**config.mk**
```make
export PLATFORM = ihp-sg13g2
export DESIGN_NAME = ma_host_ctrl
export DESIGN_NICKNAME = d
export VERILOG_FILES = /design/src/rtl/ma_host_ctrl.sv
export SDC_FILE = /design/constraint.sdc
export NUM_CORES = 1
export LEC_CHECK = 0
export ABC_AREA = 1
export BUFFER_PORTS_ARGS = -buffer_cell sg13g2_buf_2
export CORE_AREA = 20 20 291 159
export DETAILED_ROUTE_END_ITERATION = 10
export DIE_AREA = 0 0 311 179
export PLACE_DENSITY = 0.78
export SLEW_MARGIN = 15
export SYNTH_ARGS = -nofsm -noshare
export SYNTH_HDL_FRONTEND = slang
export SYNTH_SLANG_ARGS = --single-unit
```
**constraint.sdc**
```tcl
create_clock -name clk -period 1.15 [get_ports clk]
set_input_delay 0.1725 -clock clk [delete_from_list [all_inputs] [get_ports clk]]
set_output_delay 0.1725 -clock clk [all_outputs]
set_load 0.01 [all_outputs]
```
**src/rtl/ma_host_ctrl.sv**
```systemverilog
// Request/result sequencer in front of the MA dictionary compressor, with response timeout and sticky full shortcut.
// Optional statistics counters (cnt_ok/cnt_full/cnt_fail) are built when MA_HOST_STATS_EN is defined.
module ma_host_ctrl #(
    parameter int DATA_W  = 80,
    parameter int IDX_W   = 8,
    parameter int TIMEOUT = 16
) (
    input  logic              clk,
    input  logic              reset,
    input  logic              req_valid,
    output logic              req_ready,
    input  logic              req_op,
    input  logic [DATA_W-1:0] req_data,
    input  logic [IDX_W-1:0]  req_index,
    output logic              rsp_valid,
    input  logic              rsp_ready,
    output logic [1:0]        rsp_status,
    output logic [IDX_W-1:0]  rsp_index,
    output logic [DATA_W-1:0] rsp_data,
    output logic              full_flag,
    output logic [1:0]        ma_command,
    output logic [DATA_W-1:0] ma_data_in,
    output logic [IDX_W-1:0]  ma_compressed_in,
    input  logic [IDX_W-1:0]  ma_compressed_out,
    input  logic [DATA_W-1:0] ma_decompressed_out,
    input  logic [1:0]        ma_response
`ifdef MA_HOST_STATS_EN
    ,
    output logic [15:0]       cnt_ok,
    output logic [15:0]       cnt_full,
    output logic [15:0]       cnt_fail
`endif
);

    localparam int CNT_W = $clog2(TIMEOUT + 1);

    typedef enum logic [1:0] {IDLE, ISSUE, WAIT, HOLD} state_t;

    state_t             state_q, state_d;
    logic               op_q, op_d;
    logic [DATA_W-1:0]  data_q, data_d;
    logic [IDX_W-1:0]   index_q, index_d;
    logic [CNT_W-1:0]   cnt_q, cnt_d;
    logic [1:0]         status_q, status_d;
    logic [IDX_W-1:0]   rsp_idx_q, rsp_idx_d;
    logic [DATA_W-1:0]  rsp_dat_q, rsp_dat_d;
    logic               full_q, full_d;

    always_comb begin
        state_d   = state_q;
        op_d      = op_q;
        data_d    = data_q;
        index_d   = index_q;
        cnt_d     = cnt_q;
        status_d  = status_q;
        rsp_idx_d = rsp_idx_q;
        rsp_dat_d = rsp_dat_q;
        full_d    = full_q;
        case (state_q)
            IDLE: begin
                if (req_valid) begin
                    op_d    = req_op;
                    data_d  = req_data;
                    index_d = req_index;
                    // A compress into a known-full dictionary is answered without bothering MA.
                    if (!req_op && full_q) begin
                        state_d   = HOLD;
                        status_d  = 2'b01;
                        rsp_idx_d = '0;
                        rsp_dat_d = '0;
                    end else begin
                        state_d = ISSUE;
                    end
                end
            end
            ISSUE: begin
                cnt_d   = '0;
                state_d = WAIT;
            end
            WAIT: begin
                cnt_d = cnt_q + CNT_W'(1);
                if (!op_q && ma_response == 2'b01) begin
                    state_d   = HOLD;
                    status_d  = 2'b00;
                    rsp_idx_d = ma_compressed_out;
                    rsp_dat_d = '0;
                end else if (op_q && ma_response == 2'b10) begin
                    state_d   = HOLD;
                    status_d  = 2'b00;
                    rsp_idx_d = '0;
                    rsp_dat_d = ma_decompressed_out;
                end else if (ma_response == 2'b11) begin
                    state_d   = HOLD;
                    status_d  = op_q ? 2'b10 : 2'b01;
                    rsp_idx_d = '0;
                    rsp_dat_d = '0;
                    if (!op_q) begin
                        full_d = 1'b1;
                    end
                end else if (cnt_q == CNT_W'(TIMEOUT - 1)) begin
                    // Last waiting cycle: a valid response above takes priority.
                    state_d   = HOLD;
                    status_d  = 2'b11;
                    rsp_idx_d = '0;
                    rsp_dat_d = '0;
                end
            end
            HOLD: begin
                if (rsp_ready) begin
                    state_d = IDLE;
                end
            end
            default: state_d = IDLE;
        endcase
    end

    always_ff @(posedge clk) begin
        if (reset) begin
            state_q   <= IDLE;
            op_q      <= 1'b0;
            data_q    <= '0;
            index_q   <= '0;
            cnt_q     <= '0;
            status_q  <= 2'b00;
            rsp_idx_q <= '0;
            rsp_dat_q <= '0;
            full_q    <= 1'b0;
        end else begin
            state_q   <= state_d;
            op_q      <= op_d;
            data_q    <= data_d;
            index_q   <= index_d;
            cnt_q     <= cnt_d;
            status_q  <= status_d;
            rsp_idx_q <= rsp_idx_d;
            rsp_dat_q <= rsp_dat_d;
            full_q    <= full_d;
        end
    end

    logic ma_active;
    assign ma_active        = (state_q == ISSUE) || (state_q == WAIT);
    assign req_ready        = (state_q == IDLE);
    assign rsp_valid        = (state_q == HOLD);
    assign rsp_status       = rsp_valid ? status_q : 2'b00;
    assign rsp_index        = rsp_valid ? rsp_idx_q : '0;
    assign rsp_data         = rsp_valid ? rsp_dat_q : '0;
    assign full_flag        = full_q;
    assign ma_command       = (state_q == ISSUE) ? (op_q ? 2'b10 : 2'b01) : 2'b00;
    assign ma_data_in       = ma_active ? data_q : '0;
    assign ma_compressed_in = ma_active ? index_q : '0;

`ifdef MA_HOST_STATS_EN
    logic [15:0] cnt_ok_q, cnt_ok_d;
    logic [15:0] cnt_full_q, cnt_full_d;
    logic [15:0] cnt_fail_q, cnt_fail_d;

    always_comb begin
        cnt_ok_d   = cnt_ok_q;
        cnt_full_d = cnt_full_q;
        cnt_fail_d = cnt_fail_q;
        if (rsp_valid && rsp_ready) begin
            case (status_q)
                2'b00:   cnt_ok_d   = (cnt_ok_q   != 16'hFFFF) ? cnt_ok_q   + 16'd1 : cnt_ok_q;
                2'b01:   cnt_full_d = (cnt_full_q != 16'hFFFF) ? cnt_full_q + 16'd1 : cnt_full_q;
                default: cnt_fail_d = (cnt_fail_q != 16'hFFFF) ? cnt_fail_q + 16'd1 : cnt_fail_q;
            endcase
        end
    end

    always_ff @(posedge clk) begin
        if (reset) begin
            cnt_ok_q   <= '0;
            cnt_full_q <= '0;
            cnt_fail_q <= '0;
        end else begin
            cnt_ok_q   <= cnt_ok_d;
            cnt_full_q <= cnt_full_d;
            cnt_fail_q <= cnt_fail_d;
        end
    end

    assign cnt_ok   = cnt_ok_q;
    assign cnt_full = cnt_full_q;
    assign cnt_fail = cnt_fail_q;
`endif

endmodule

```
**ihp-sg13g2_excerpts/config.mk**
```make
# From ihp-sg13g2/config.mk (excerpt)
# The design's config.mk overrides what is set with ?=.
export DONT_USE_CELLS += \
sg13g2_lgcp_1 \
sg13g2_sighold \
sg13g2_slgcp_1 \
sg13g2_dfrbp_2
export MIN_ROUTING_LAYER    ?= Metal2
export MAX_ROUTING_LAYER    ?= Metal5
```
**ihp-sg13g2_excerpts/tech.lef**
```lef
# From ihp-sg13g2/lef/sg13g2_tech.lef (excerpt)
LAYER Metal1
  TYPE ROUTING ;
  DIRECTION HORIZONTAL ;
  PITCH 0.42 ;
  WIDTH 0.16 ;
END Metal1
LAYER Metal2
  TYPE ROUTING ;
  DIRECTION VERTICAL ;
  PITCH 0.48 ;
  WIDTH 0.20 ;
END Metal2
LAYER Metal3
  TYPE ROUTING ;
  DIRECTION HORIZONTAL ;
  PITCH 0.42 ;
  WIDTH 0.20 ;
END Metal3
LAYER Metal4
  TYPE ROUTING ;
  DIRECTION VERTICAL ;
  PITCH 0.48 ;
  WIDTH 0.20 ;
END Metal4
LAYER Metal5
  TYPE ROUTING ;
  DIRECTION HORIZONTAL ;
  PITCH 0.42 ;
  WIDTH 0.20 ;
END Metal5
# From ihp-sg13g2/lef/sg13g2_stdcell.lef (excerpt)
SITE CoreSite
  CLASS CORE ;
  SIZE 0.48 BY 3.78 ;
END CoreSite
```
**ihp-sg13g2_excerpts/setRC.tcl**
```tcl
# From ihp-sg13g2/setRC.tcl (excerpt)
# Resistance in kohm and capacitance in pF, per um of wire. Final timing uses extracted values instead.
set_layer_rc -layer Metal2 -resistance 2.53519E-03 -capacitance 1.69121E-04
set_layer_rc -layer Metal3 -resistance 1.54329E-03 -capacitance 1.82832E-04
set_layer_rc -layer Metal4 -resistance 6.31424E-04 -capacitance 1.66454E-04
set_layer_rc -layer Metal5 -resistance 6.84051E-04 -capacitance 8.57431E-05
set_wire_rc -signal -resistance 2.07259E-03 -capacitance 1.73072E-04
set_wire_rc -clock -resistance 2.48603E-03 -capacitance 1.44812E-04
```
**ihp-sg13g2_excerpts/cells.lib**
```liberty
/* Excerpt of the cell library that the flow read, with its values unchanged. Cells: for some kinds
   of gate, the type with the most total area after synthesis of the first run. It also covers part
   of the worst setup path after layout of the first run. Delay tables are given for some arcs of
   that path, cut to the rows and columns near its slews and loads. Further tables are examples,
   with their first few index points only. Everything else is left out. */
/* ihp-sg13g2/lib/sg13g2_stdcell_typ_1p20V_25C.lib */
library (sg13g2_stdcell_typ_1p20V_25C) {
  delay_model : table_lookup;
  capacitive_load_unit (1,pf);
  leakage_power_unit : "1pW";
  time_unit : "1ns";
  voltage_unit : "1V";
  nom_temperature : 25;
  nom_voltage : 1.2;
  operating_conditions (sg13g2_stdcell_typ_1p20V_25C) {
    process : 1;
    temperature : 25;
    voltage : 1.2;
  }
  lu_table_template (TIMING_DELAY_7x7ds1) {
    variable_1 : input_net_transition;
    variable_2 : total_output_net_capacitance;
  }
  power_lut_template (passive_POWER_7x1ds1) {
    variable_1 : input_transition_time;
  }
  cell (sg13g2_a21oi_1) {
    area : 9.072;
    cell_leakage_power : 114.477;
    pin (Y) {
      direction : "output";
      function : "!((A1*A2)+B1)";
    }
    pin (A1) {
      direction : "input";
      capacitance : 0.00301392;
    }
    pin (A2) {
      direction : "input";
      capacitance : 0.00304949;
    }
    pin (B1) {
      direction : "input";
      capacitance : 0.00287829;
    }
  }
  cell (sg13g2_buf_16) {
    area : 45.36;
    pin (X) {
      direction : "output";
      function : "A";
      timing () {
        related_pin : "A";
        timing_sense : positive_unate;
        timing_type : combinational;
        cell_fall (TIMING_DELAY_7x7ds1) {
          index_1 ("0.0186, 0.0966, 0.174");
          index_2 ("0.001, 0.3744");
          values ( \
            "0.0631229, 0.12956", \
            "0.100157, 0.167888", \
            "0.124746, 0.194519" \
          );
        }
      }
    }
    pin (A) {
      direction : "input";
      capacitance : 0.0170499;
    }
  }
  cell (sg13g2_buf_2) {
    area : 9.072;
    pin (X) {
      direction : "output";
      function : "A";
      timing () {
        related_pin : "A";
        timing_sense : positive_unate;
        timing_type : combinational;
        cell_rise (TIMING_DELAY_7x7ds1) {
          index_1 ("0.0186, 0.0966");
          index_2 ("0.001, 0.0468, 0.078");
          values ( \
            "0.0560683, 0.126202, 0.169967", \
            "0.0935084, 0.164723, 0.20844" \
          );
        }
      }
    }
    pin (A) {
      direction : "input";
      capacitance : 0.00261926;
    }
  }
  cell (sg13g2_buf_8) {
    area : 23.5872;
    pin (X) {
      direction : "output";
      function : "A";
      timing () {
        related_pin : "A";
        timing_sense : positive_unate;
        timing_type : combinational;
        cell_fall (TIMING_DELAY_7x7ds1) {
          index_1 ("0.0186, 0.0966");
          index_2 ("0.001, 0.1872");
          values ( \
            "0.0630408, 0.128584", \
            "0.100198, 0.166951" \
          );
        }
      }
    }
    pin (A) {
      direction : "input";
      capacitance : 0.00856578;
    }
  }
  cell (sg13g2_dfrbpq_1) {
    area : 48.9888;
    cell_leakage_power : 510.516;
    pin (Q) {
      direction : "output";
      function : "IQ";
    }
    pin (CLK) {
      direction : "input";
      capacitance : 0.00276968;
      internal_power () {
        rise_power (passive_POWER_7x1ds1) {
          index_1 ("0.0186, 0.0966");
          values ( \
            "0.0110468, 0.0106605" \
          );
        }
      }
    }
    pin (D) {
      direction : "input";
      capacitance : 0.00141962;
    }
    pin (RESET_B) {
      direction : "input";
      capacitance : 0.00508666;
    }
    ff (IQ,IQN) {
      clear : "RESET_B'";
      clocked_on : "CLK";
      next_state : "D";
    }
  }
  cell (sg13g2_dfrbpq_2) {
    area : 50.8032;
    pin (Q) {
      direction : "output";
      function : "IQ";
      timing () {
        related_pin : "CLK";
        timing_sense : non_unate;
        timing_type : rising_edge;
        cell_rise (TIMING_DELAY_7x7ds1) {
          index_1 ("0.0186, 0.0966");
          index_2 ("0.001, 0.0468");
          values ( \
            "0.167479, 0.239245", \
            "0.205028, 0.276785" \
          );
        }
      }
    }
    pin (CLK) {
      direction : "input";
      capacitance : 0.00277906;
    }
    pin (D) {
      direction : "input";
      capacitance : 0.00142328;
    }
    pin (RESET_B) {
      direction : "input";
      capacitance : 0.00513072;
    }
    ff (IQ,IQN) {
      clear : "RESET_B'";
      clocked_on : "CLK";
      next_state : "D";
    }
  }
  cell (sg13g2_inv_4) {
    area : 10.8864;
    pin (Y) {
      direction : "output";
      function : "!(A)";
      timing () {
        related_pin : "A";
        timing_sense : negative_unate;
        timing_type : combinational;
        cell_fall (TIMING_DELAY_7x7ds1) {
          index_1 ("0.0186, 0.0966");
          index_2 ("0.001, 0.0936");
          values ( \
            "0.0162646, 0.0721143", \
            "0.0319803, 0.117677" \
          );
        }
      }
    }
    pin (A) {
      direction : "input";
      capacitance : 0.0112211;
    }
  }
  cell (sg13g2_nand2_2) {
    area : 10.8864;
    cell_leakage_power : 160.595;
    pin (Y) {
      direction : "output";
      function : "!(A*B)";
    }
    pin (A) {
      direction : "input";
      capacitance : 0.00559162;
    }
    pin (B) {
      direction : "input";
      capacitance : 0.00571313;
    }
  }
  cell (sg13g2_nor2_2) {
    area : 10.8864;
    pin (Y) {
      direction : "output";
      function : "!(A+B)";
      timing () {
        related_pin : "A";
        timing_sense : negative_unate;
        timing_type : combinational;
        cell_fall (TIMING_DELAY_7x7ds1) {
          index_1 ("0.0186, 0.0966");
          index_2 ("0.001, 0.0234, 0.039");
          values ( \
            "0.0236448, 0.0508169, 0.0683908", \
            "0.0488899, 0.091966, 0.11369" \
          );
        }
      }
      timing () {
        related_pin : "B";
        timing_sense : negative_unate;
        timing_type : combinational;
        cell_rise (TIMING_DELAY_7x7ds1) {
          index_1 ("0.0186, 0.0966");
          index_2 ("0.001, 0.0234");
          values ( \
            "0.0310609, 0.0993172", \
            "0.0515849, 0.133242" \
          );
        }
      }
    }
    pin (A) {
      direction : "input";
      capacitance : 0.00580332;
    }
    pin (B) {
      direction : "input";
      capacitance : 0.00560432;
    }
  }
  cell (sg13g2_nor2b_1) {
    area : 9.072;
    cell_leakage_power : 130.258;
    pin (Y) {
      direction : "output";
      function : "!(A+!B_N)";
    }
    pin (A) {
      direction : "input";
      capacitance : 0.00292348;
    }
    pin (B_N) {
      direction : "input";
      capacitance : 0.00226593;
    }
  }
  cell (sg13g2_o21ai_1) {
    area : 9.072;
    cell_leakage_power : 126.64;
    pin (Y) {
      direction : "output";
      function : "!((A1+A2)*B1)";
    }
    pin (A1) {
      direction : "input";
      capacitance : 0.00337155;
    }
    pin (A2) {
      direction : "input";
      capacitance : 0.0033406;
    }
    pin (B1) {
      direction : "input";
      capacitance : 0.00320963;
    }
  }
}
```
Word level (Yosys, flattened, before mapping)

Index checks and enable logic that the tools add are counted.

Add/sub/neg operators: 1
Bitwise gates (word level): 3
Reduce and logical (&&, ||, !) cells: 13
Muxes and demuxes: 36
Equal/unequal tests: 11

Operators with widths:

| operator                                             | number |
|---|---|
| two-way mux 80 bit                                   | 8 |
| case mux 80 bit (2 select lines)                     | 1 |
| two-way mux 8 bit                                    | 8 |
| two-way mux 2 bit                                    | 15 |
| case mux 8 bit (2 select lines)                      | 1 |
| case mux 5 bit (2 select lines)                      | 1 |
| equality test 2 bit (second input constant)          | 4 |
| case mux 2 bit (4 select lines)                      | 1 |
| adder 5 x 1 -> 5 bit (second input constant)         | 1 |
| equality test 5 x 4 -> 1 bit (second input constant) | 1 |
| != test 5 bit (second input constant)                | 1 |
| AND reduction 5 bit                                  | 1 |
| equality test 2 x 1 -> 1 bit (second input constant) | 2 |
| != test 2 x 1 -> 1 bit (second input constant)       | 2 |
| case mux 2 bit (2 select lines)                      | 1 |
| AND reduction 4 bit                                  | 1 |
| nonzero test 2 bit                                   | 2 |
| logical AND 1 bit                                    | 3 |
| inverter 1 bit                                       | 3 |
| AND reduction 3 bit                                  | 1 |
| logical NOT 1 bit                                    | 2 |
| logical NOT 2 bit                                    | 1 |
| != test 2 bit (second input constant)                | 1 |
| AND reduction 2 bit                                  | 1 |
| logical OR 1 bit                                     | 1 |

Output and inout bits: 183
Bits of input ports: 183
Bits in registers: 187

Logic depth before layout (Yosys ltp)

Gate-level depths: netlist of the first run.

Depth in word-level cells: 6
Gate-level depth with buffers: 11

Worst setup path after synthesis of the first run

No wires, ideal clock.

Path kind: register to register
From: register state_q[0]
To: register status_q[0]
Data required time: 1.033 ns
Clock period less this slack: 1.067 ns
Path slack: 0.083 ns
Arrival time: 0.949 ns
Path buffers: 2
Library setup time: 0.117 ns
Cell stages (with the launch flop): 12
Cells stage by stage: dfrbpq_1 inv_4 nand2_2 inv_4 nand2_2 nor2_2 nand2_2 nand3_1 buf_8 buf_16 nor2b_2 nor2_1

Longest elaborated chain between the ends: 3

RTL lines:

| item                                                            | line | RTL |
|---|---|---|
| start: declaration                                              | 39   | `state_t state_q, state_d;` |
| start signal: assignment                                        | 129  | `state_q <= state_d;` |
| equality test 2 bit / logical NOT 2 bit (equally long branches) | 59   | `case (state_q)` |
| != test 5 bit (no source line) (tied with other cells)          | --   |  |
| AND reduction 4 bit (no source line)                            | --   |  |
| end signal: assignment                                          | 134  | `status_q <= status_d;` |
| end: declaration                                                | 44   | `logic [1:0] status_q, status_d;` |

Several ways; a longest one is shown, not always the timed one.
A chain may end at the register's enable or synchronous reset.

Final worst setup path of the first run

From: register state_q[0]
To: output port ma_data_in[40]

Longest elaborated chain between the ends: 3

RTL lines:

| item                                                                       | line | RTL |
|---|---|---|
| equality test 2 x 1 -> 1 bit / equality test 2 bit (equally long branches) | 142  | `assign ma_active = (state_q == ISSUE) \|\| (state_q == WAIT);` |
| logical OR 1 bit (*)                                                       | 142  |  |
| two-way mux 80 bit (*)                                                     | 150  | `assign ma_data_in = ma_active ? data_q : '0;` |
| end: declaration                                                           | 22   | `output logic [DATA_W-1:0] ma_data_in,` |

Every way passes the cells marked *; elsewhere a longest branch is shown, timed or not.

The excerpt's cells in the synthesized netlist of the first run

Cells by type:

| library cell     | number | area (um^2) |
|---|---|---|
| dfrbpq_1         | 187    | 9160.9 |
| a21oi_1          | 185    | 1678.3 |
| nand2_2          | 84     | 914.5 |
| nor2b_1          | 93     | 843.7 |
| o21ai_1          | 89     | 807.4 |
| buf_16           | 9      | 408.2 |
| buf_2            | 11     | 99.8 |
| buf_8            | 1      | 23.6 |
| inv_4            | 2      | 21.8 |
| nor2_2           | 1      | 10.9 |
| other types (16) | 395    | 2763.3 |
| total            | 1057   | 16732.4 |

Slew, load and delay along the final worst setup path of the first run

With extracted wires. A load is pins plus wire; the timer also models wire resistance, so a delay can differ from the table's value at that load.

Path kind: register to output
Clock arrival at the launching flip-flop: 0.3648 ns

Arcs:

| library cell | pins     | edges        | wire delay to the input (ns) | input slew (ns) | load (pF) | arc delay (ns) | output arrival (ns) |
|---|---|---|---|---|---|---|---|
| dfrbpq_2     | CLK -> Q | rise -> rise | 0.0000                       | 0.0301          | 0.0221    | 0.2058         | 0.5706 |
| inv_4        | A -> Y   | rise -> fall | 0.0006                       | 0.0568          | 0.0240    | 0.0413         | 0.6124 |
| buf_8        | A -> X   | fall -> fall | 0.0006                       | 0.0300          | 0.0142    | 0.0731         | 0.6862 |
| nor2_2       | B -> Y   | fall -> rise | 0.0001                       | 0.0212          | 0.0174    | 0.0819         | 0.7682 |
| nor2_2       | A -> Y   | rise -> fall | 0.0002                       | 0.0865          | 0.0186    | 0.0777         | 0.8461 |
| buf_8        | A -> X   | fall -> fall | 0.0001                       | 0.0519          | 0.0858    | 0.1083         | 0.9545 |
| buf_16       | A -> X   | fall -> fall | 0.0015                       | 0.0473          | 0.1118    | 0.0954         | 1.0513 |
| buf_16       | A -> X   | fall -> fall | 0.0022                       | 0.0367          | 0.0617    | 0.0824         | 1.1360 |
| nor2_2       | B -> Y   | fall -> rise | 0.0004                       | 0.0273          | 0.0090    | 0.0583         | 1.1947 |
| buf_2        | A -> X   | rise -> rise | 0.0002                       | 0.0548          | 0.0210    | 0.1040         | 1.2988 |

Arrival time: 1.2994 ns
Data required time: 0.9775 ns
Path slack: -0.3219 ns

==> summary.md, run 1 <==
| Metric | Value |
|---|---|
| Layout Skew | between 9 and 10 ps |
| Final Slew Violations | 0 |
| Maximum buffer depth of the clock tree | 3 |
| Mapped Area | roughly 0.017 sq mm |
| CP Cell Sequence | inv_4 -> buf_8 -> nor2_2 -> nor2_2 -> buf_8 -> buf_16 -> buf_16 -> nor2_2 -> buf_2 |
| Fmax | 679.4 MHz |
| First-pass GRT wire length | 76.06 mm |
| Worst Hold Class | in2reg |
| Routed WL | approximately 55 mm |
| Overall Power | 0.02163 W |
| Number of max-fanout violations in the final report | 1 |
| Antenna Nets Post-Route | 0 |
| Pwr/cell area | roughly 720 mW/mm^2 |
| Die Wd | about 310 microns |
| Critical Path Start Type | flip-flop |
| Slowest-stage cell, CP | dfrbpq_2 |
| Critical path class | reg2out |
| Worst EP required | between 900 and 1000 ps |
| Slew of the pin with the lowest slew margin | approximately 300 ps |
| Crit path time final | 1472 ps |
| Yosys reg bits | roughly 190 |
| Vias | 10.38k |
| Setup violations, final | approximately 350 |
| Nets@finish | approximately 2.1k |
| Critical Path AT | between 1000 and 1500 ps |
| Worst stage delay on the critical path | between 200 and 250 ps |
| Initial antenna violation count | 0 |
| Post-synthesis sequential area ratio | approximately 55% |
| Final HPWL DP | around 36 mm |
| Violated checks | max-fanout violations, negative setup slack |
| Hold Crit Depth | 3 |
| Iteration-0 DRC Markers | about 750 |
| Total congestion overflow | 0 |
| Final hold viol count | 0 |
| Final non-filler cell total | just under 2k |
| Cells after DPL | about 1.7k |
| DIE AREA | roughly 0.056 sq mm |
| Status | finished with violations |
| CP Max Fanout | 8 |
| Worst-case reg-to-reg path depth | 11 |
| Cell depth of the worst setup path | 9 |
| Clock latency at the later pin of the worst-skew pair | about 370 ps |
| H-tree lvl count | 5 |
| Io pins | about 370 |
| CP most frequent cell | nor2_2 |
| Slew HR | 88.33% |
| Placeable Area | 0.03684 sq mm |
| Placer congestion estimate | 0.5351 |
| DRC violations left | 0 |
| RSZ-0062 raised after global routing | true |
| Clock sink count | about 190 |
| Largest net degree at the start of global routing | 17 |
| Share of layout cells above drive strength 1 | a little under half |
| Initial DRT Pass Iterations | 5 |
| GR Util All Layers | between 10% and 20% |
| Mean Syn Cell Area | approximately 16 sq um |
| Cts bufs inserted | 49 |
| Critical path's top delay family | buffers and inverters |
| Root buffer cell | buf_8 |
| DR WL/cell | around 28 microns |
| Row cnt | 36 |
| Leak | roughly 780 nW |
| Leading cell type in the layout, fill and taps excluded | buf_2 |
| ANT cells | 0 |
| TritonCTS clock tree | done |
| CP Capture Type | primary output |
| Peak supply drop | between 10 and 15 mV |
| Cells after synthesis | ~1.1k |
| Post-synth cell types | 26 |
| Tcrit/Tclk final | 128.0% |
| # Taps | 0 |
| Via-per-instance ratio | 5.361 |
| IO Port Bufs | ~370 |
| CP bufs+invs | 6 |
| Vias in the first global route | between 10k and 15k |
| Finished Core Util | around 81% |
| Max-capacitance violation count | 0 |
| Commonest cells after routing, fill and taps aside | buf_2 (390), tiehi (187), dfrbpq_1 (185), dlygate4sd3_1 (141), nand2_2 (128) |
| Area grow syn2layout | 78.53% |
| Initial core utilization | 45.42% |
| Synth Warn # | 1 |
| Post-Place Worst Slack | -179.4 ps |
| Clock-pin slew on the worst setup and hold paths | 30 ps |
| Setup ws final | -321.9 ps |
| Floorplan die height | around 180 microns |
## state kept, by name, summed over array words and instances, names as in the netlist
signal,flops
rsp_dat_q,80
op_q,1
cnt_q,5
full_flag,1
data_q,80
index_q,8
state_q,2
rsp_idx_q,8
status_q,2
## routing by layer
layer / vias up / routed length [microns] / track usage [%]
Metal1: 5106 / - / -
Metal2: 4880 / 32810 / 34.01
Metal3: 392 / 18720 / 15.06
Metal4: 0 / 3038 / 0.5637
Metal5: - / 0 / 0
## stage by stage
stage                     setup TNS (ps)  cell area [sq um]  hold WS (ps)
after floorplan                        0              18080         269.3
after global placement            -413.3              22490         278.5
after detailed placement           -3875              22490         282.1
after CTS                         -46270              28660        0.9535
after global routing              -75100              29870        -4.370
final                             -53040              29870         17.24
## cell usage after synthesis, drive strengths merged
master | count | area (sq um)
nor3 | 3 | 34.47
a21oi | 185 | 1678
nor2 | 100 | 729.4
buf | 82 | 974.3
dfrbpq | 187 | 9161
nand4 | 1 | 10.89
nor4 | 1 | 10.89
tiehi | 1 | 7.258
nand2b | 3 | 32.66
inv | 104 | 577.0
o21ai | 89 | 807.4
nand3 | 19 | 172.4
nand3b | 1 | 12.70
and2 | 1 | 9.072
nand2 | 185 | 1647
a22oi | 1 | 10.85
nor2b | 94 | 856.4
## worst reg2reg max path: stages, from the launching register on
cell and delay, ps:
dfrbpq_2 200, buf_8 90, buf_1 70, nor2_2 70, buf_2 110, nand2_2 100, buf_8 130, buf_4 90
buf_8 80, buf_8 80, o21ai_1 90, a21oi_1 60
## worst paths after layout
path                     to           from  slack (ps)
max          ma_data_in[40]     state_q[0]        -320
min              data_q[20]   req_data[20]          20
max reg2reg      data_q[59]     state_q[1]        -140
min reg2reg   rsp_dat_q[27]  rsp_dat_q[27]         300
## power breakdown
group | switching [W] | total (W) | internal (W)
sequential | 0.000124 | 0.00968 | 0.00956
combinational | 0.00245 | 0.00570 | 0.00324
clock | 0.00211 | 0.00625 | 0.00414
## cell families (layout without fill, tap and decap cells)
group                  Yosys count  after routing  synth area share (%)
other                            1            187               0.04337
and+or+nand+nor                408            408                 21.02
buffers and inverters          186            879                 9.271
AOI/OAI and AO/OA              275            275                 14.92
DFF                            187            187                 54.75
## cell type report
type / instances / area [sq um]
Inverter: 104 / 589.7
Clock buffer: 49 / 1504
Tie cell: 187 / 1357
Multi-Input combinational cell: 683 / 7033
Clock inverter: 5 / 27.22
Timing Repair Buffer: 721 / 10200
Sequential cell: 187 / 9165
Fill cell: 1274 / 6967
## what timing repair did
action / CTS / global route
setup buffers: 35 / 26
hold buffers: 140 / 1
hold endpoints to repair: 139 / 1
gates resized for setup: 281 / 156
endpoints found under the setup margin: 313 / 356
pin swaps: 28 / 44
Power figures use the tool's default switching activity.
==> run 2: changes to the inputs <==
--- a/config.mk
+++ b/config.mk
@@ -11,6 +11,7 @@
 export DETAILED_ROUTE_END_ITERATION = 10
 export DIE_AREA = 0 0 311 179
 export PLACE_DENSITY = 0.78
+export SETUP_SLACK_MARGIN = 0.5
 export SLEW_MARGIN = 15
 export SYNTH_ARGS = -nofsm -noshare
 export SYNTH_HDL_FRONTEND = slang
==> run 2 against run 1 <==
The run still ends with max-fanout violations, negative setup slack unresolved; first-iteration DRC count is 20% lower; largest power group unchanged; via count down 3.0%; flip-flop and latch count did not move; largest cell class unchanged; sequential share of layout area up 0.67 points; clock skew shrank 2.8 ps.
==> summary.md, run 2 (same netlist as run 1, synthesis figures left out) <==
| Metric | Value |
|---|---|
| Switching fraction of total power | 21.51% (-0.17 points) |
| GR peak layer | Metal2 |
| Clock Power Share | 29.7% (+0.8 points) |
| Worst-case reg-to-reg path depth | 16 (+5) |
| Placer congestion estimate | 0.5564 (+4.0%) |
| Root buffer cell | buf_8 |
| Final HPWL DP | 36.13 mm (+1.3%) |
| Violated checks | max-fanout violations, negative setup slack |
| CP Max Fanout | 8 (unchanged) |
| GR Metal3 Demand/Resource | 15.68% (+0.62 points) |
| Initial core utilization | 45.42% (unchanged) |
| Critical Path Start Type | flip-flop |
| Final non-filler cell total | 1926 (-0.52%) |
| R2R Setup Slk | -200 ps (-60 ps) |
| Commonest cells after routing, fill and taps aside | buf_2 (393), tiehi (187), dfrbpq_1 (184), dlygate4sd3_1 (143), a21oi_1 (108) |
| Setup ws final | -241.4 ps (+80.46 ps) |
| CP Capture Type | primary output |
| Routed WL | 52.60 mm (-3.6%) |
| Final Slew Violations | 0 (unchanged) |
| Flop pwr share | 45.8% (+1.1 points) |
| Hold WS | 12.06 ps (-5.184 ps) |
| Finished Core Util | 79.37% (-1.7 points) |
| Slowest-stage cell, CP | dfrbpq_2 |
| Combinational share of power | 24.5% (-1.8 points) |
| Critical path's top delay family | buffers and inverters |
| Clock latency at the later pin of the worst-skew pair | 370 ps (about the same) |
| RSZ-0062 raised after global routing | true |
| Tcrit/Tclk final | 121.0% (-7.0 points) |
| Layout Skew | 6.979 ps (-2.752 ps) |
| Fmax | 718.7 MHz (+5.8%) |
| Largest net degree at the start of global routing | 17 (unchanged) |
| Final instance area | 0.02924 sq mm (-2.1%) |
| Top flop regs | data_q x80, rsp_dat_q x80 |
| GR Util All Layers | 11.53% (-0.25 points) |
| Vias in the first global route | 10.18k (+0.18%) |
| First-pass GRT wire length | 74.46 mm (-2.1%) |
| Filler instances | 1354 (+6.3%) |
| Iteration-0 DRC Markers | 603 (-20%) |
| ANT cells | 0 (unchanged) |
| Setup violations, final | 274 (-22%) |
| Io pins | 366 (unchanged) |
| FF-to-FF Start | state_q[0] |
| Number of max-fanout violations in the final report | 1 (unchanged) |
| Slew of the pin with the lowest slew margin | 265.3 ps (-27.19 ps) |
| DRC violations left | 0 (unchanged) |
| Share of layout cells above drive strength 1 | 47.09% (+1.4 points) |
| Maximum buffer depth of the clock tree | 3 (unchanged) |
| Switching power | 0.004541 W (-3.2%) |
| Total congestion overflow | 0 (unchanged) |
| Internal Pwr Total | 0.01657 W (-2.2%) |
| Clock-pin slew on the worst setup and hold paths | 30 ps (about the same) |
| Leading cell type in the layout, fill and taps excluded | buf_2 |
| Cells after DPL | 1689 (-0.59%) |
| Initial DRT Pass Iterations | 5 (unchanged) |
| Multi-input gate area | 0.007132 sq mm (+1.4%) |
| Crit path to | ma_data_in[71] |
| Placed Area | 0.02286 sq mm (+1.6%) |
| Die Wd | 311 microns (unchanged) |
| CP Cell Sequence | inv_4 -> nand2_2 -> inv_4 -> nor2_2 -> buf_8 -> buf_1 -> buf_8 -> nor2_2 -> buf_2 |
| IO Port Bufs | 365 (unchanged) |
| Placeable Area | 0.03684 sq mm (unchanged) |
| Floorplan die height | 179 microns (unchanged) |
| Status | finished with violations |
| Crit path time final | 1391 ps (-80.46 ps) |
| Cts bufs inserted | 49 (unchanged) |
| Final hold viol count | 0 (unchanged) |
| Grt Metal2 use | 31.67% (-2.3 points) |
| Worst EP required | 980 ps (about the same) |
| Critical path class | reg2out |
| Peak supply drop | 23.29 mV (+75%) |
| DR WL/cell | 27.31 microns (-3.1%) |
| Clock sink count | 187 (unchanged) |
| Slew HR | 89.42% (+1.1 points) |
| Vias | 10.07k (-3.0%) |
| Cell depth of the worst setup path | 9 (unchanged) |
| Nets@finish | 2105 (-0.52%) |
| Leak | 790.4 nW (+2.0%) |
| Via-per-instance ratio | 5.227 (-2.5%) |
| Worst Hold Class | in2reg |
| Setup crit start | state_q[0] |
| Overall Power | 0.02111 W (-2.4%) |
| H-tree lvl count | 5 (unchanged) |
| Worst stage delay on the critical path | 190 ps (-20 ps) |
| Row cnt | 36 (unchanged) |
| Area grow syn2layout | 74.75% |
| Initial antenna violation count | 0 (unchanged) |
| Antenna Nets Post-Route | 0 (unchanged) |
| Critical Path AT | 1220 ps (-80 ps) |
| Max-capacitance violation count | 0 (unchanged) |
| DIE AREA | 0.05567 sq mm (unchanged) |
| # Taps | 0 (unchanged) |
| TritonCTS clock tree | done |
| CP bufs+invs | 6 (unchanged) |
| Flip-flop and latch area | 0.009166 sq mm (about the same) |
| Pwr/cell area | 721.9 mW/mm^2 (-0.31%) |
| FF-to-FF End | rsp_dat_q[33] |
| Global routing usage on Metal4 | 0.9369% (+0.37 points) |
-- run 2: cell count changes in the layout (fill, tap and decap cells not counted), moves of 2 or more --
cell	before	now
a21oi_2	84	77
nor2_2	93	90
nor2b_2	17	89
buf_1	75	73
buf_16	74	50
a21oi_1	101	108
buf_2	390	393
dlygate4sd3_1	141	143
nand2_1	57	88
buf_4	18	12
nor2b_1	77	5
nand2_2	128	97
nor2_1	7	10
buf_8	72	89
-- run 2: worst min-delay path by stage --
stage | start | slack (ps) | end | depth (start not counted)
floorplan | status_q[0] | 270 | status_q[0] | 2
global route | req_data[76] | -20 | data_q[76] | 3
detailed placement | data_q[61] | 290 | data_q[61] | 2
global placement | status_q[0] | 280 | status_q[0] | 2
finish | req_data[18] | 10 | data_q[18] | 3
CTS | req_data[18] | 0.01 | data_q[18] | 3
-- run 2: per-layer routing --
metal / up-vias / routed length (microns)
Metal5: - / 10
Metal4: 2 / 2745
Metal3: 341 / 18750
Metal2: 4675 / 31090
Metal1: 5049 / -
-- run 2: layout make-up --
type                            instances  share of cell area, %
Clock buffer                           50                  5.169
Multi-Input combinational cell        683                  24.39
Timing Repair Buffer                  710                  32.35
Inverter                              104                  1.998
Clock inverter                          5                0.09308
Sequential cell                       187                  31.35
Tie cell                              187                  4.642
-- run 2: power by group through the flow --
| stage | clock network, W | logic [W] | registers, W |
|---|---|---|---|
| floorplan | 0 | 0.00211 | 0.00971 |
| global placement | 0 | 0.00317 | 0.00973 |
| detailed placement | 0 | 0.00323 | 0.00974 |
| CTS | 0.00631 | 0.00427 | 0.00966 |
| global route | 0.00662 | 0.00548 | 0.00969 |
| finish | 0.00627 | 0.00517 | 0.00967 |
-- run 2: metrics by stage --
stage	worst slack [ps]	setup TNS [ps]
after floorplan	109.4	0
after detailed placement	-299.6	-10570
final	-241.4	-46000
after global placement	-106.7	-5003
after CTS	-199.1	-39310
after global routing	-315.6	-64330
-- run 2: repair_timing --
| item | in CTS | in global routing |
|---|---|---|
| hold endpoints to repair | 140 | 3 |
| pin swaps | 6 | 27 |
| gates cloned | 0 | 0 |
| gates resized for setup | 111 | 175 |
| hold buffers | 140 | 3 |
| setup endpoints to repair | 370 | 370 |
| setup buffers | 18 | 21 |
-- run 2: tightest hold or removal path, delay by kind of cell --
kind                   cells  cell delay [ps]
AO/OA/AOI/OAI              2              120
buffers and inverters      1               60
==> run 3: changes to the inputs <==
--- a/config.mk
+++ b/config.mk
@@ -7,10 +7,10 @@
 export LEC_CHECK = 0
 export ABC_AREA = 1
 export BUFFER_PORTS_ARGS = -buffer_cell sg13g2_buf_2
-export CORE_AREA = 20 20 291 159
+export CORE_AREA = 20 20 278 153
 export DETAILED_ROUTE_END_ITERATION = 10
-export DIE_AREA = 0 0 311 179
-export PLACE_DENSITY = 0.78
+export DIE_AREA = 0 0 298 173
+export PLACE_DENSITY = 0.81
 export SETUP_SLACK_MARGIN = 0.5
 export SLEW_MARGIN = 15
 export SYNTH_ARGS = -nofsm -noshare
==> constraint.sdc (replaced) <==
create_clock -name clk -period 1.52 [get_ports clk]
set_input_delay 0.228 -clock clk [delete_from_list [all_inputs] [get_ports clk]]
set_output_delay 0.228 -clock clk [all_outputs]
set_load 0.01 [all_outputs]
==> run 3 against run 2 <==
The run ends with max-fanout violations unresolved; count of clock-buffer cells in the layout is 1 lower; routed wire length decreased by 8.4%; register-to-register slack gained 380 ps; utilization fell by 0.91 points; clock power shrank 25%; first-iteration DRC count increased by 10%; design area fell by 11%; sequential power shrank 24%; sequential share of layout area rose by 3.9 points; total power is 28% lower; final cell count down 8.7%; via count down 4.7%; critical path type unchanged; critical endpoint is now ma_data_in[59].
==> summary.md, run 3 (same netlist as run 1, synthesis figures left out) <==
| Metric | Value |
|---|---|
| Status | finished with violations |
| Violated checks | max-fanout violations |
| Worst EP required | 1290 ps (+310 ps) |
| Pwr/cell area | 582.1 mW/mm^2 (-19%) |
| DRC violations left | 0 (unchanged) |
| Clock-pin slew on the worst setup and hold paths | 30 ps (about the same) |
| Crit path time final | between 1000 and 1500 ps |
| Fmax | approximately 670 MHz |
| Share of layout cells above drive strength 1 | 44.65% (-2.4 points) |
| Switching power | 0.003186 W (-30%) |
| Slew HR | 91.25% (+1.8 points) |
| Top flop regs | data_q x80, rsp_dat_q x80 |
| TritonCTS clock tree | done |
| Cts bufs inserted | 49 (unchanged) |
| Placeable Area | 0.03313 sq mm (-10%) |
| Multi-input gate area | 0.006748 sq mm (-5.4%) |
| R2R Setup Slk | 180 ps (+380 ps) |
| IO Port Bufs | 365 (unchanged) |
| Final Slew Violations | 0 (unchanged) |
| Critical path class | reg2out |
| Floorplan die height | 173 microns (-3.4%) |
| First-pass GRT wire length | 66.28 mm (-11%) |
| Setup ws final | 33.78 ps (+275.2 ps) |
| Flip-flop and latch area | 0.009165 sq mm (about the same) |
| Io pins | 366 (unchanged) |
| Maximum buffer depth of the clock tree | 3 (unchanged) |
| Initial core utilization | 50.51% (+5.1 points) |
| Final HPWL DP | 35.04 mm (-3.0%) |
| Worst-case reg-to-reg path depth | 15 (-1) |
| Commonest cells after routing, fill and taps aside | buf_2 (383), tiehi (187), dfrbpq_1 (185), a21oi_1 (140), inv_1 (104) |
| Total congestion overflow | 0 (unchanged) |
| Clock sink count | 187 (unchanged) |
| Crit path to | ma_data_in[59] |
| Combinational share of power | 20.5% (-4.0 points) |
| Via-per-instance ratio | 5.460 (+4.5%) |
| FF-to-FF Start | state_q[0] |
| Setup crit start | state_q[0] |
| # hold bufs at CTS | 0 (-100%) |
| Leak | 687.1 nW (-13%) |
| Worst Hold Class | in2reg |
| Tcrit/Tclk final | 97.78% |
| Initial antenna violation count | 0 (unchanged) |
| Peak supply drop | 7.704 mV (-67%) |
| Hold WS | 39.89 ps (+27.84 ps) |
| Iteration-0 DRC Markers | 663 (+10%) |
| Clock latency at the later pin of the worst-skew pair | 370 ps (about the same) |
| Die Wd | 298 microns (-4.2%) |
| RSZ-0062 raised after global routing | true |
| Overall Power | 0.01513 W (-28%) |
| Placer congestion estimate | 0.5410 (-2.8%) |
| Finished Core Util | 78.46% (-0.91 points) |
| ANT cells | 0 (unchanged) |
| Routed WL | 48.18 mm (-8.4%) |
| Critical Path Start Type | flip-flop |
| Layout Skew | 10.70 ps (+3.723 ps) |
| Post-Place Worst Slack | 172.8 ps (+472.3 ps) |
| DIE AREA | 0.05155 sq mm (-7.4%) |
| Slew of the pin with the lowest slew margin | 219.3 ps (-46.01 ps) |
| Row cnt | 34 (-5.6%) |
| CP Capture Type | primary output |
| Number of max-fanout violations in the final report | 1 (unchanged) |
| Antenna Nets Post-Route | 0 (unchanged) |
| FF-to-FF End | rsp_dat_q[68] |
| DR WL/cell | 27.41 microns (+0.36%) |
| Largest net degree at the start of global routing | 17 (unchanged) |
| Initial DRT Pass Iterations | 4 (-1) |
| Vias | 9598 (-4.7%) |
| Critical Path AT | 1260 ps (+40 ps) |
| Nets@finish | 1938 (-7.9%) |
| Switching fraction of total power | 21.06% (-0.45 points) |
| Leading cell type in the layout, fill and taps excluded | buf_2 |
| Area grow syn2layout | 55.34% |
| Root buffer cell | buf_8 |
| # Taps | 0 (unchanged) |
| Clock Power Share | 31.1% (+1.4 points) |
| H-tree lvl count | 5 (unchanged) |
| Flop pwr share | 48.4% (+2.6 points) |
| Filler instances | 1281 (-5.4%) |
| CP Max Fanout | 8 (unchanged) |
| Setup violations, final | 0 (-100%) |
| Vias in the first global route | 8923 (-12%) |
| Max-capacitance violation count | 0 (unchanged) |
| GR Util All Layers | 10.96% (-0.57 points) |
| Internal Pwr Total | 0.01194 W (-28%) |
| Final hold viol count | 0 (unchanged) |
[run 3: changes by cell type in the layout (fill, tap and decap cells not counted), moves of 3 or more]
cell           change
buf_8             -27
nand2_1            +8
nor2b_2           -19
nor2b_1           +19
a21oi_2           -32
buf_1              +7
nor2_2            -31
a21oi_1           +32
dlygate4sd3_1    -143
nor2_1            +31
buf_4              +3
nand2_2            -8
buf_2             -10
[run 3: through the flow]
step / instances / setup TNS [ps] / cell area [sq um]
6_report: 1758 / 0 / 25990
5_1_grt: 1758 / -1587 / 25990
4_1_cts: 1732 / 0 / 24460
3_5_place_dp: 1659 / 0 / 21560
3_3_place_gp: 1659 / 0 / 21560
2_1_floorplan: 1243 / 0 / 18190
[run 3: critical path, cell delays in order (launching register included)]
cell,delay [ps]
dfrbpq_2,210
inv_4,40
nand2_2,50
inv_4,30
buf_8,70
nor2_2,100
buf_8,130
buf_16,80
buf_16,60
nor2_2,20
buf_2,80
[run 3: area by class of cell]
cell class              count  share of cell area [%]
clock buffers              49                   5.787
clock inverters             5                  0.1047
inverters                 104                   2.311
multi-input cells         683                   25.96
flip-flops and latches    187                   35.26
tie cells                 187                   5.222
repair buffers            543                   25.35
[run 3: worst min-delay path by stage]
stage / startpoint / end / slack (ps) / depth (start not counted)
finish: ma_decompressed_out[6] / rsp_dat_q[6] / 40 / 3
floorplan: status_q[0] / status_q[0] / 270 / 2
detailed placement: data_q[52] / data_q[52] / 280 / 2
CTS: ma_decompressed_out[60] / rsp_dat_q[60] / 20 / 3
global route: ma_decompressed_out[53] / rsp_dat_q[53] / 7 / 3
global placement: data_q[18] / data_q[18] / 280 / 2
[run 3: power by group through the flow]
| stage | sequential [W] | clock, W | combinational, W |
|---|---|---|---|
| detailed placement | 0.00738 | 0 | 0.00188 |
| global route | 0.00734 | 0.00495 | 0.00332 |
| floorplan | 0.00735 | 0 | 0.00129 |
| CTS | 0.00732 | 0.00470 | 0.00249 |
| finish | 0.00732 | 0.00470 | 0.00310 |
| global placement | 0.00737 | 0 | 0.00183 |
[run 3: timing repair]
item / in CTS / in global routing
setup buffers: 19 / 26
gates cloned: 0 / 0
resized for setup: 171 / 198
endpoints found under the setup margin: 351 / 366
pin swaps: 3 / 5
[run 3: routing by layer]
layer,up-vias,wire (microns),global-route usage [%]
Metal3,434,14000,11.84
Metal5,-,27,0
Metal4,3,3832,0.4634
Metal2,4431,30320,34.05
Metal1,4730,-,-
